<file path="config.mk">
export PLATFORM = ihp-sg13g2
export DESIGN_NAME = crossbar_arbiter
export DESIGN_NICKNAME = d
export VERILOG_FILES = /design/src/rtl/crossbar_arbiter.sv
export SDC_FILE = /design/constraint.sdc
export NUM_CORES = 1
export LEC_CHECK = 0
export ABC_AREA = 1
export BUFFER_PORTS_ARGS = -buffer_cell sg13g2_buf_2
export CORE_ASPECT_RATIO = 1.2
export CORE_MARGIN = 24
export CORE_UTILIZATION = 24
export CTS_CLUSTER_SIZE = 7
export DETAILED_ROUTE_END_ITERATION = 7
export PLACE_DENSITY_LB_ADDON = 0.1
export SLEW_MARGIN = 40
export SYNTH_ARGS = -nofsm -noshare
export SYNTH_HDL_FRONTEND = slang
export SYNTH_SLANG_ARGS = --single-unit
</file>
<file path="constraint.sdc">
create_clock -name clk -period 1.6 [get_ports clk]
set_input_delay 0.32 -clock clk [delete_from_list [all_inputs] [get_ports clk]]
set_output_delay 0.32 -clock clk [all_outputs]
set_load 0.02 [all_outputs]
</file>
<file path="src/rtl/crossbar_arbiter.sv">
// Per-slave round-robin ownership arbiter for an M x S crossbar. An optional hold limit
// revokes an owner once other masters have waited MAXHOLD cycles for the same slave.
module crossbar_arbiter #(
    parameter int M       = 3,
    parameter int S       = 2,
    parameter int MAXHOLD = 16
) (
    input  logic                   clk,
    input  logic                   rst,
    input  logic [M-1:0]           m_req,
    input  logic [$clog2(S)*M-1:0] m_req_sid,
    output logic [M-1:0]           m_gnt,
    output logic [$clog2(M)*S-1:0] m_sel_array,
    output logic [$clog2(S)*M-1:0] s_sel_array,
    output logic [S-1:0]           s_owned
);
    localparam int MW    = $clog2(M);
    localparam int SW    = $clog2(S);
    localparam int CNT_W = (MAXHOLD > 0) ? $clog2(MAXHOLD + 1) : 1;

    typedef enum logic {IDLE = 1'b0, OWNED = 1'b1} state_t;

    state_t           r_state [S];
    logic [MW-1:0]    r_owner [S];
    logic [MW-1:0]    r_ptr   [S];
    logic [CNT_W-1:0] r_cnt   [S];

    state_t           w_state_nxt [S];
    logic [MW-1:0]    w_owner_nxt [S];
    logic [MW-1:0]    w_ptr_nxt   [S];
    logic [CNT_W-1:0] w_cnt_nxt   [S];

    logic [M-1:0]     w_owns;
    logic [M-1:0]     w_cand [S];

    logic [M-1:0]     w_gnt_nxt;
    logic [MW*S-1:0]  w_msel_nxt;
    logic [SW*M-1:0]  w_ssel_nxt;
    logic [S-1:0]     w_owned_nxt;

    // A master already holding any slave is never a candidate, which keeps it to one slave.
    always_comb begin
        w_owns = '0;
        for (int j = 0; j < S; j++) begin
            for (int i = 0; i < M; i++) begin
                if (r_state[j] == OWNED && r_owner[j] == MW'(i)) w_owns[i] = 1'b1;
            end
        end
        for (int j = 0; j < S; j++) begin
            w_cand[j] = '0;
            for (int i = 0; i < M; i++) begin
                w_cand[j][i] = m_req[i] && !w_owns[i] && (m_req_sid[i*SW +: SW] == SW'(j));
            end
        end
    end

    always_comb begin : next_state
        logic [MW-1:0] win;
        logic          found;
        logic          own_req;
        logic          own_hit;
        logic          contended;
        for (int j = 0; j < S; j++) begin
            w_state_nxt[j] = r_state[j];
            w_owner_nxt[j] = r_owner[j];
            w_ptr_nxt[j]   = r_ptr[j];
            w_cnt_nxt[j]   = r_cnt[j];
            win            = '0;
            found          = 1'b0;
            own_req        = 1'b0;
            own_hit        = 1'b0;
            contended      = |w_cand[j];
            case (r_state[j])
                IDLE: begin
                    w_cnt_nxt[j] = '0;
                    // Lowest candidate overall, then overridden by lowest candidate at or above ptr.
                    for (int i = M - 1; i >= 0; i--) begin
                        if (w_cand[j][i]) begin
                            win   = MW'(i);
                            found = 1'b1;
                        end
                    end
                    for (int i = M - 1; i >= 0; i--) begin
                        if (w_cand[j][i] && MW'(i) >= r_ptr[j]) win = MW'(i);
                    end
                    if (found) begin
                        w_state_nxt[j] = OWNED;
                        w_owner_nxt[j] = win;
                        w_ptr_nxt[j]   = (win == MW'(M - 1)) ? '0 : win + MW'(1);
                    end
                end
                OWNED: begin
                    for (int i = 0; i < M; i++) begin
                        if (r_owner[j] == MW'(i)) begin
                            own_req = m_req[i];
                            own_hit = (m_req_sid[i*SW +: SW] == SW'(j));
                        end
                    end
                    if (!own_req || !own_hit) begin
                        w_state_nxt[j] = IDLE;
                        w_cnt_nxt[j]   = '0;
                    end else if (MAXHOLD > 0 && contended) begin
                        if (r_cnt[j] == CNT_W'(MAXHOLD)) begin
                            w_state_nxt[j] = IDLE;
                            w_cnt_nxt[j]   = '0;
                        end else begin
                            w_cnt_nxt[j] = r_cnt[j] + CNT_W'(1);
                        end
                    end
                end
                default: w_state_nxt[j] = IDLE;
            endcase
        end
    end

    always_ff @(posedge clk) begin
        for (int j = 0; j < S; j++) begin
            if (rst) begin
                r_state[j] <= IDLE;
                r_ptr[j]   <= '0;
                r_cnt[j]   <= '0;
            end else begin
                r_state[j] <= w_state_nxt[j];
                r_ptr[j]   <= w_ptr_nxt[j];
                r_cnt[j]   <= w_cnt_nxt[j];
            end
            r_owner[j] <= w_owner_nxt[j];
        end
    end

    // Outputs are decoded from the next state so they change on the same edge as the FSMs.
    always_comb begin
        w_gnt_nxt   = '0;
        w_msel_nxt  = '0;
        w_ssel_nxt  = '0;
        w_owned_nxt = '0;
        for (int j = 0; j < S; j++) begin
            if (w_state_nxt[j] == OWNED) begin
                w_owned_nxt[j]          = 1'b1;
                w_msel_nxt[j*MW +: MW]  = w_owner_nxt[j];
                for (int i = 0; i < M; i++) begin
                    if (w_owner_nxt[j] == MW'(i)) begin
                        w_gnt_nxt[i]           = 1'b1;
                        w_ssel_nxt[i*SW +: SW] = SW'(j);
                    end
                end
            end
        end
    end

    always_ff @(posedge clk) begin
        if (rst) begin
            m_gnt       <= '0;
            m_sel_array <= '0;
            s_sel_array <= '0;
            s_owned     <= '0;
        end else begin
            m_gnt       <= w_gnt_nxt;
            m_sel_array <= w_msel_nxt;
            s_sel_array <= w_ssel_nxt;
            s_owned     <= w_owned_nxt;
        end
    end

endmodule
</file>
# After elaboration in Yosys (flattened, before gate mapping)
# Memory sizes are Yosys's and may differ from the RTL's.
# Cells that the tools add are included.
# totals
regBits,12
mem_bits_rw,20
input_bits,8
output_inout_bits,12
elab_cells,176
n_memories,4
# classes
addsub,4
order_cmp,6
n_eq_ne,12
mux,94
bitwise_logic,13
n_reduce_logical,38
# mem_list
memory,words,width,rd,rd_ports_with_merged_regs,wr,line_no,rtl
r_cnt,2,5,2,0,2,26,logic [CNT_W-1:0] r_cnt [S];
r_owner,2,2,2,0,2,24,logic [MW-1:0] r_owner [S];
r_ptr,2,2,2,0,2,25,logic [MW-1:0] r_ptr [S];
r_state,2,1,2,0,2,23,state_t r_state [S];
# ops
op,n
1-bit 2-to-1 mux,54
2-bit 2-to-1 mux,26
5-bit 2-to-1 mux,8
1-bit logical AND,21
5-bit one-hot mux with 2 select lines,2
2-bit == test (second input constant),6
5-bit by 1-bit adder with 5-bit output (second input constant),2
5-bit == test (second input constant),2
2-bit by 1-bit == test with 1-bit output (second input constant),4
1-bit by 2-bit greater-or-equal comparator with 1-bit output (first input constant),4
2-bit zero test,4
1-bit zero test,7
1-bit inverter,7
3-bit 2-to-1 mux,2
1-bit bitwise OR,6
3-bit OR reduction,2
2-bit by 1-bit adder with 2-bit output (second input constant),2
2-bit greater-or-equal comparator (first input constant),2
1-bit one-hot mux with 2 select lines,2
2-bit OR reduction,2
1-bit logical OR,2

# Depth between registers and ports, before layout
# Gate-level depths: netlist (run 1).
# logic_depth
word_depth,21
ltp_mapped,12
mapped_depth_nobuf,12

# Worst setup path before layout (run 1)
# No wires, ideal clock.
# synth_path
path_kind,input to register
from,input port m_req_sid[1]
to,register m_gnt[0]
setup_time_ns,0.117
arrival_ns,1.031
t_required_ns,1.483
setup_slack_ns,0.451
stages,8
path_buffers,0
cell_sequence,inv_1 -> nand4_1 -> nand3_1 -> nand2_2 -> nand2_1 -> nor2b_2 -> nand3_1 -> nand2_1
# synth_via
elab_chain_cells,15
elab_cells_between_ends,53
classes_between,mux: 40; bitwise: 1; reduce/logical: 12
# synth_lines
item,line_no,rtl
from (decl),11,"input logic [$clog2(S)*M-1:0] m_req_sid,"
1-bit inverter,"52, 96",
1-bit logical AND,52,w_cand[j][i] = m_req[i] && !w_owns[i] && (m_req_sid[i*SW +: SW] == SW'(j));
2-bit 2-to-1 mux (2 in a row),78,if (w_cand[j][i]) begin
2-bit 2-to-1 mux (3 in a row),84,if (w_cand[j][i] && MW'(i) >= r_ptr[j]) win = MW'(i);
2-bit 2-to-1 mux,73,case (r_state[j])
2-bit 2-to-1 mux,86,if (found) begin
2-bit 2-to-1 mux,73,
2-bit zero test,142,if (w_owner_nxt[j] == MW'(i)) begin
1-bit 2-to-1 mux,142,
3-bit 2-to-1 mux,138,if (w_state_nxt[j] == OWNED) begin
1-bit 2-to-1 mux,142,
3-bit 2-to-1 mux (*),138,
to (signal assigned),158,m_gnt <= w_gnt_nxt;
to (decl),12,"output logic [M-1:0] m_gnt,"
# Every way passes the cells marked *; elsewhere a longest branch is shown, timed or not. The select of a mux whose other input is x is not followed.
# A chain may end at the register's enable or synchronous reset.

==> results of run 1 <==
-- per-layer routing --
metal | wire [µm] | up-vias | global-route usage
Metal5 | 0 | - | 0
Metal4 | 23 | 0 | 0.000358
Metal3 | 2110 | 10 | 0.0490
Metal2 | 3580 | 557 | 0.0879
Metal1 | - | 789 | -
-- registers in the layout, indices dropped and copies added (netlist names) --
name and cells:
m_gnt 3, m_sel_array 4, r_cnt 10, r_owner 4
r_ptr 4, s_owned 2, s_sel_array 3
-- kinds of logic after synthesis --
family          synth area share
simple gates               0.353
buf+inv                   0.0748
flops                      0.489
compound gates            0.0621
xor+xnor                  0.0193
other cells              0.00241
-- final timing paths --
path / start / endpoint / slack, ns / depth (start not counted)
max reg2reg: r_owner[0][0] / m_gnt[0] / 0.21 / 10
min: rst / r_ptr[1][0] / 0.30 / 2
max: r_owner[0][0] / m_gnt[0] / 0.21 / 10
min reg2reg: r_cnt[0][4] / r_cnt[0][4] / 0.31 / 2
-- synthesized netlist by cell type, types with 2 or more instances --
library cell and count:
a21oi_1 11, a21oi_2 2, a22oi_1 2, buf_1 2, dfrbpq_1 30, inv_1 30
inv_2 5, nand2_1 29, nand2_2 11, nand2b_1 3, nand3_1 29, nand4_1 3
nor2_1 19, nor2_2 6, nor2b_1 2, nor2b_2 3, nor3_1 11, o21ai_1 4
xnor2_1 4
-- final cells by class --
cell class                 instances  area [µm²]  area share
sequential                        30        1470       0.417
multi-input combinational        143        1310       0.371
tie                               30         218      0.0618
inverter                          36         210      0.0597
timing repair buffer              20         180      0.0510
clock buffer                       9         131      0.0371
clock inverter                     2        10.9     0.00309
-- power by group through the flow --
stage               sequential [mW]  combinational (mW)  clock (mW)
floorplan                      1.27               0.291           0
global placement               1.27               0.453           0
detailed placement             1.27               0.445           0
CTS                            1.25               0.447       0.420
global route                   1.27               0.498       0.448
finish                         1.25               0.434       0.395
==> impl_metrics.ini, run 1 <==
[detailed_routing]
vias_per_cell = 5.02
drc = 0
antenna_left = 0
drt-total-wl_um = 5720
wl_per_cell_um = 21.2
drt_iter0_markers = 71
drtPass1Iterations = 4
num_vias = 1356

[synth]
ys_seq_area_frac = 0.489
avgSynthCellArea_um2 = 14.2
synth_cells = 212
ys_ff_latch = 30
yosys-top-cells-area = dfrbpq_1 (49%), nand3_1 (8.7%), nand2_1 (7.0%), inv_1 (5.4%), nor2_1 (4.6%)
synth_cell_types = 25
synth_top_cell_area_share = 0.489
mappedNetlistArea_mm2 = 0.00301
synth_top_area_cell = dfrbpq_1
synth-main-ff-cell = dfrbpq_1
yosysWarnings = 1

[cells_and_area]
drive_gt1_frac = 0.211
finish.utilization = 0.296
nets = 278
layout_common_cells = inv_1 (32), dfrbpq_1 (30), tiehi (30), nand2_1 (29), nand3_1 (29)
instances_no_fill = 270
final_area_mm2 = 0.00353
syn_to_final_growth_pct = 17.2
antenna_cells = 0
fill_cells = 858
final_common_cell = inv_1

[sta]
skew_ns = 0.00336
setup_slack_ns = 0.213
rsz0062_at_grt = no
worstMarginPinSlew_ns = 0.247
setup_tns_ns = 0
fmax_mhz = 721
hold_viol = 0
drv_slew = 0
worst_hold_slack_ns = 0.300
period_needed_ns = 1.39
drv_fanout = 0
finalCritPeriodShare = 0.867
finalSetupViolCount = 0
slew_headroom = 0.901

[cts]
holdBufCountCts = 0
cts_resized = 0
clkSinkCount = 30
cts_tree = built
cts.clk_slew.worst_paths_ns = 0.04
post-cts-setup-buffers = 0
cts_made_buffers = 9
h-tree-depth = 3
clock_latency_ns = 0.22
cts-root-buf = buf_4
cts.path.max_buffers = 2

[pwr]
combPwrFrac = 0.208
p_leak_nw = 526
p_per_area_mw_per_mm2 = 591
total_power_mw = 2.08
peakVddDrop_mv = 2.90
p_int_mw = 1.54
pwr-share-seq = 0.602
swShare = 0.258
clkPwrFrac = 0.190
p_sw_uw = 538

[outcome]
status = completed

[setup_path]
slowest_delay_ns = 0.29
cp_top_family = simple AND/OR/NAND/NOR gates
start_kind = flip-flop
slowest_stage = dfrbpq_1
path_cells = inv_4 -> nand3_1 -> nor2b_1 -> nand2_2 -> nand3_1 -> nand2_2 -> nand2_1 -> nor2b_2 -> nand3_1 -> nand2_1
end_kind = flip-flop
crit_path_frequent_cell = nand3_1
cp.required_ns = 1.71
worst-path-max-fanout = 7
crit_buf_inv = 1
crit_arrival_ns = 1.49
crit_type = flip-flop to flip-flop

[floorplan]
fp.dieH_um = 171
start_util = 0.252
taps = 0
placementRows = 31
die_w_um = 150
core_area_mm2 = 0.0119
design.die.area_mm2 = 0.0256
io_pins = 20

[grt]
globalRouteTotalUtil = 0.0332
grt_pass1_vias = 1456
antenna_found_initial = 0
grt_pass1_wl_um = 8910
gr-total-overflow = 0
grt_start_max_net_pins = 9

[place]
post-place-ws_ns = 0.112
io_buffers = 19
hpwl_um = 4740
dpl_cell_area_mm2 = 0.00338
gp_congestion = 0.446
dp.cells = 259

[flow_run]
maxCapViolCount = 0

[min_path]
hp-class = primary input to flip-flop
Note: power is estimated with default switching activity, not from simulation.
==> run 2: changes to the inputs <==
CTS_CLUSTER_SIZE = 5   (was 7)
clock period = 1.7 ns   (was 1.6 ns; I/O delays follow)
==> run 2 against run 1 <==
Against the previous run: critical path depth fell by 1; die area unchanged; non-clock buffer count shrank 1; via count grew 0.52%; highest routed layer unchanged.
==> impl_metrics.ini, run 2 (synthesis results as in run 1) <==
[floorplan]
io_pins = 20
design.die.area_mm2 = 0.0256
die_w_um = 150
fp.dieH_um = 171
placementRows = 31
core_area_mm2 = 0.0119
taps = 0
start_util = 0.252

[cts]
cts_made_buffers = 9
cts.clk_slew.worst_paths_ns = 0.04
cts_resized = 0
holdBufCountCts = 0
h-tree-depth = 3
cts.path.max_buffers = 2
clock_latency_ns = 0.22
cts-root-buf = buf_4
post-cts-setup-buffers = 0
cts_tree = built
clkSinkCount = 30

[grt]
grt_pass1_vias = 1426
grt_start_max_net_pins = 9
globalRouteTotalUtil = 0.0332
grt_pass1_wl_um = 8960
gr-total-overflow = 0
antenna_found_initial = 0

[pwr]
swShare = 0.259
p_leak_nw = 529
p_int_mw = 1.45
peakVddDrop_mv = 3.53
p_sw_uw = 508
combPwrFrac = 0.207
p_per_area_mw_per_mm2 = 558
pwr-share-seq = 0.605
clkPwrFrac = 0.188

[sta]
finalCritPeriodShare = 0.821
setup_slack_ns = 0.305
drv_slew = 0
worstMarginPinSlew_ns = 0.253
skew_ns = 0.00257
setup_tns_ns = 0
period_needed_ns = 1.39
slew_headroom = 0.899
drv_fanout = 0
hold_viol = 0
worst_hold_slack_ns = 0.300
rsz0062_at_grt = no
fmax_mhz = 717
finalSetupViolCount = 0

[cells_and_area]
regMostFlops = r_cnt
nets = 277
layout_common_cells = inv_1 (32), dfrbpq_1 (30), tiehi (30), nand2_1 (29), nand3_1 (29)
antenna_cells = 0
largest_reg_flops = 10
drive_gt1_frac = 0.212
syn_to_final_growth_pct = 16.9
final_common_cell = inv_1
final_area_mm2 = 0.00352

[detailed_routing]
num_vias = 1363
drtPass1Iterations = 4
drc = 0
drt-total-wl_um = 5630
drt_iter0_markers = 94
vias_per_cell = 5.07
antenna_left = 0
wl_per_cell_um = 20.9

[setup_path]
end_kind = flip-flop
cp.required_ns = 1.81
crit_type = flip-flop to flip-flop
crit_arrival_ns = 1.50
worst-path-max-fanout = 7
start_kind = flip-flop

[place]
post-place-ws_ns = 0.239
hpwl_um = 4660
io_buffers = 19
dpl_cell_area_mm2 = 0.00338
gp_congestion = 0.445

[flow_run]
maxCapViolCount = 0

[min_path]
hp-class = flip-flop to flip-flop

[outcome]
status = completed
-- run 2: cell types whose count changed in the layout (fill, tap and decap cells not counted), sizes merged --
cell and change:
buf -1
-- run 2: layer usage --
layer / routed length (µm) / track usage / vias to the layer above
Metal5: 0 / 0 / -
Metal4: 15 / 0 / 0
Metal3: 2130 / 0.0479 / 4
Metal2: 3480 / 0.0897 / 573
Metal1: - / - / 786
-- run 2: area by class of cell --
cell class / instances / area [µm²]
Clock buffer: 9 / 131
Multi-Input combinational cell: 143 / 1310
Inverter: 36 / 210
Tie cell: 30 / 218
Fill cell: 848 / 8410
Sequential cell: 30 / 1470
Timing Repair Buffer: 19 / 172
Clock inverter: 2 / 10.9
-- run 2: final timing paths --
path                                     from          end  slack, ns  cells after the start
worst max-delay path            r_owner[0][0]     m_gnt[0]       0.31                      9
worst min-delay path              r_cnt[0][4]  r_cnt[0][4]       0.30                      2
worst max register to register  r_owner[0][0]     m_gnt[0]       0.31                      9
worst min register to register    r_cnt[0][4]  r_cnt[0][4]       0.30                      2
-- run 2: power groups by stage --
| stage | registers [mW] | logic, mW | clock network (mW) |
|---|---|---|---|
| 2_1_floorplan | 1.20 | 0.274 | 0 |
| 3_3_place_gp | 1.20 | 0.420 | 0 |
| 3_5_place_dp | 1.20 | 0.413 | 0 |
| 4_1_cts | 1.19 | 0.415 | 0.386 |
| 5_1_grt | 1.20 | 0.466 | 0.419 |
| 6_report | 1.19 | 0.406 | 0.368 |
-- run 2: critical path, cell delays in order, from the launching register on --
cell and delay, ns:
dfrbpq_1 0.30, nor2_2 0.09, a21oi_1 0.08, nand3_1 0.14
nand3_1 0.17, nand2_2 0.14, nand2_1 0.06, nor2b_2 0.15
nand3_1 0.11, nand2_1 0.04
-- run 2: stage by stage --
step	power, mW	utilization	instances
2_1_floorplan	1.47	-	241
3_3_place_gp	1.62	0.283	258
3_5_place_dp	1.61	0.283	258
4_1_cts	1.99	0.295	269
5_1_grt	2.08	0.295	269
6_report	1.96	0.295	269
==> run 3: changes to the inputs <==
ABC_AREA = 0   (was 1)
clock period = 1.25 ns   (was 1.7 ns; I/O delays follow)
==> run 3 against run 2 <==
Against the previous run: the run now ends with negative setup slack unresolved; worst setup slack worse by 0.44 ns; fmax rose by 0.96%; utilization rose by 6.3 points; routed wire length increased by 1.7%; sequential power grew 29%; critical path depth grew 1; non-clock buffer count grew 83; register-to-register slack worse by 0.44 ns; critical path type unchanged; largest cell class unchanged.
==> impl_metrics.ini, run 3 <==
[sta]
fmax_mhz = 724
skew_ns = 0.00749
worstMarginPinSlew_ns = 0.191
drv_slew = 0
rsz0062_at_grt = yes
setup_tns_ns = -1.58
slew_headroom = 0.924
finalSetupViolCount = 21
hold_viol = 0
period_needed_ns = 1.38
setup_slack_ns = -0.132
finalCritPeriodShare = 1.11
worst_hold_slack_ns = 0.185
drv_fanout = 0

[detailed_routing]
dr_wl_metal3_um = 2300
dr_wl_metal4_um = 120
wl_per_cell_um = 19.1
drtPass1Iterations = 4
drt-total-wl_um = 5720
num_vias = 1474
drc = 0
drt_iter0_markers = 72
antenna_left = 0
wl_metal2_um = 3300
vias_per_cell = 4.91

[pwr]
clkPwrFrac = 0.189
combPwrFrac = 0.242
swShare = 0.234
p_sw_uw = 633
p_per_area_mw_per_mm2 = 682
p_leak_nw = 455
p_int_mw = 2.08
peakVddDrop_mv = 2.85
pwr-share-seq = 0.569

[synth]
avgSynthCellArea_um2 = 17.1
synth_cells = 162
ys_ff_latch = 30
yosys-top-cells-area = dfrbpq_1 (53%), nor2_1 (5.0%), xor2_1 (3.1%), a21oi_1 (2.9%), and2_1 (2.9%)
ys_seq_area_frac = 0.530
post-synth-top-count-cell = dfrbpq_1
synth_common_cells = dfrbpq_1 (30), nor2_1 (19)
synth-main-ff-cell = dfrbpq_1
yosysWarnings = 1
synth_top_cell_area_share = 0.530
synth_top_area_cell = dfrbpq_1
synth_cell_types = 30
mappedNetlistArea_mm2 = 0.00277

[floorplan]
taps = 0
fp.dieH_um = 166
io_pins = 20
design.die.area_mm2 = 0.0242
die_w_um = 146
start_util = 0.250
placementRows = 30
core_area_mm2 = 0.0111

[cts]
h-tree-depth = 3
cts.clk_slew.worst_paths_ns = 0.04
cts_tree = built
cts.path.max_buffers = 2
cts_made_buffers = 9
cts-root-buf = buf_4
clkSinkCount = 30
clock_latency_ns = 0.23

[place]
post-place-ws_ns = -0.306
dp.cells = 263
io_buffers = 19
hpwl_um = 4350
gp_congestion = 0.489
dpl_cell_area_mm2 = 0.00351

[cells_and_area]
layout_common_cells = buf_1 (69), buf_2 (32), tiehi (30), dfrbpq_1 (25), nor2_1 (16)
final_area_mm2 = 0.00397
syn_to_final_growth_pct = 43.3
regMostFlops = r_cnt
largest_reg_flops = 10
drive_gt1_frac = 0.247
instances_no_fill = 300
antenna_cells = 0
nets = 308
final_common_cell = buf_1

[setup_path]
crit_arrival_ns = 1.49
start_kind = flip-flop
crit_type = flip-flop to flip-flop
crit_path_frequent_cell = buf_1
slowest_delay_ns = 0.21
worst-path-max-fanout = 6
path_cells = inv_1 -> buf_2 -> a221oi_1 -> buf_1 -> or3_2 -> buf_1 -> nand2_2 -> a22oi_1 -> buf_1 -> a21o_1
slowest_stage = dfrbpq_2
end_kind = flip-flop
cp.required_ns = 1.36

[outcome]
violations = negative setup slack
status = complete, but fails checks

[grt]
antenna_found_initial = 0
globalRouteTotalUtil = 0.0341
grt_pass1_vias = 1499
gr-total-overflow = 0
grt_start_max_net_pins = 9
grt_pass1_wl_um = 9010

[flow_run]
maxCapViolCount = 0

[min_path]
hp-class = primary input to flip-flop
-- run 3: changes by cell type in the layout (fill, tap and decap cells not counted), moves of 6 or more --
cell | previous run | this run
buf_1 | 0 | 69
nand3_1 | 29 | 6
buf_2 | 19 | 32
inv_1 | 32 | 10
nor3_1 | 11 | 1
xor2_1 | 0 | 6
nand2_1 | 29 | 4
and2_2 | 0 | 6
nand2_2 | 11 | 4
-- run 3: final timing paths --
kind            startpoint  depth (start not counted)  slack, ns     endpoint
min                    rst                          2       0.18  r_ptr[1][0]
max          r_owner[0][3]                         10      -0.13     m_gnt[0]
min reg2reg    r_cnt[1][0]                          2       0.33  r_cnt[1][0]
max reg2reg  r_owner[0][3]                         10      -0.13     m_gnt[0]
-- run 3: worst max-delay path: cells and delay by family, from the launching register on --
kind / cells / cell delay, ns
AOI/OAI and AO/OA: 3 / 0.45
DFF: 1 / 0.21
and+or+nand+nor: 2 / 0.17
buffers and inverters: 5 / 0.45
-- run 3: layer usage --
metal / part of all wire / global-route usage / vias up
Metal5: 0 / 0 / -
Metal4: 0.021 / 0 / 0
Metal3: 0.40 / 0.0519 / 23
Metal2: 0.58 / 0.0884 / 623
Metal1: - / - / 828
-- run 3: power by group through the flow --
stage | logic, mW | clock network [mW] | registers (mW)
final | 0.654 | 0.513 | 1.54
after global routing | 0.730 | 0.589 | 1.55
after CTS | 0.620 | 0.548 | 1.54
after detailed placement | 0.541 | 0 | 1.55
after global placement | 0.546 | 0 | 1.55
after floorplan | 0.286 | 0 | 1.57
-- run 3: metrics by stage --
stage,util,power (mW)
floorplan,-,1.86
global placement,0.317,2.10
detailed placement,0.317,2.09
CTS,0.349,2.71
global route,0.358,2.87
finish,0.358,2.71
-- run 3: what timing repair did --
| action | CTS | global route |
|---|---|---|
| gates resized for setup | 25 | 14 |
| gates cloned | 0 | 0 |
| endpoints found under the hold margin | 0 | 0 |
| setup buffers | 20 | 9 |
| hold buffers | 0 | 0 |
| endpoints found under the setup margin | 20 | 30 |
| pin swaps | 29 | 18 |
-- run 3: layout make-up --
class / instances / area [µm²]
tie cells: 30 / 218
flip-flops and latches: 30 / 1480
repair buffers: 102 / 815
clock buffers: 9 / 131
inverters: 10 / 61.7
clock inverters: 2 / 10.9
multi-input cells: 117 / 1260
fillers: 762 / 7130
-- run 3: kinds of logic after synthesis --
group                     after synthesis  synth area share
and+or+nand+nor                        78             0.262
DFF                                    30             0.530
AOI/OAI and AO/OA                      29             0.109
other                                   1           0.00262
buffers and inverters                  14            0.0439
xor gates and xnor gates               10            0.0524
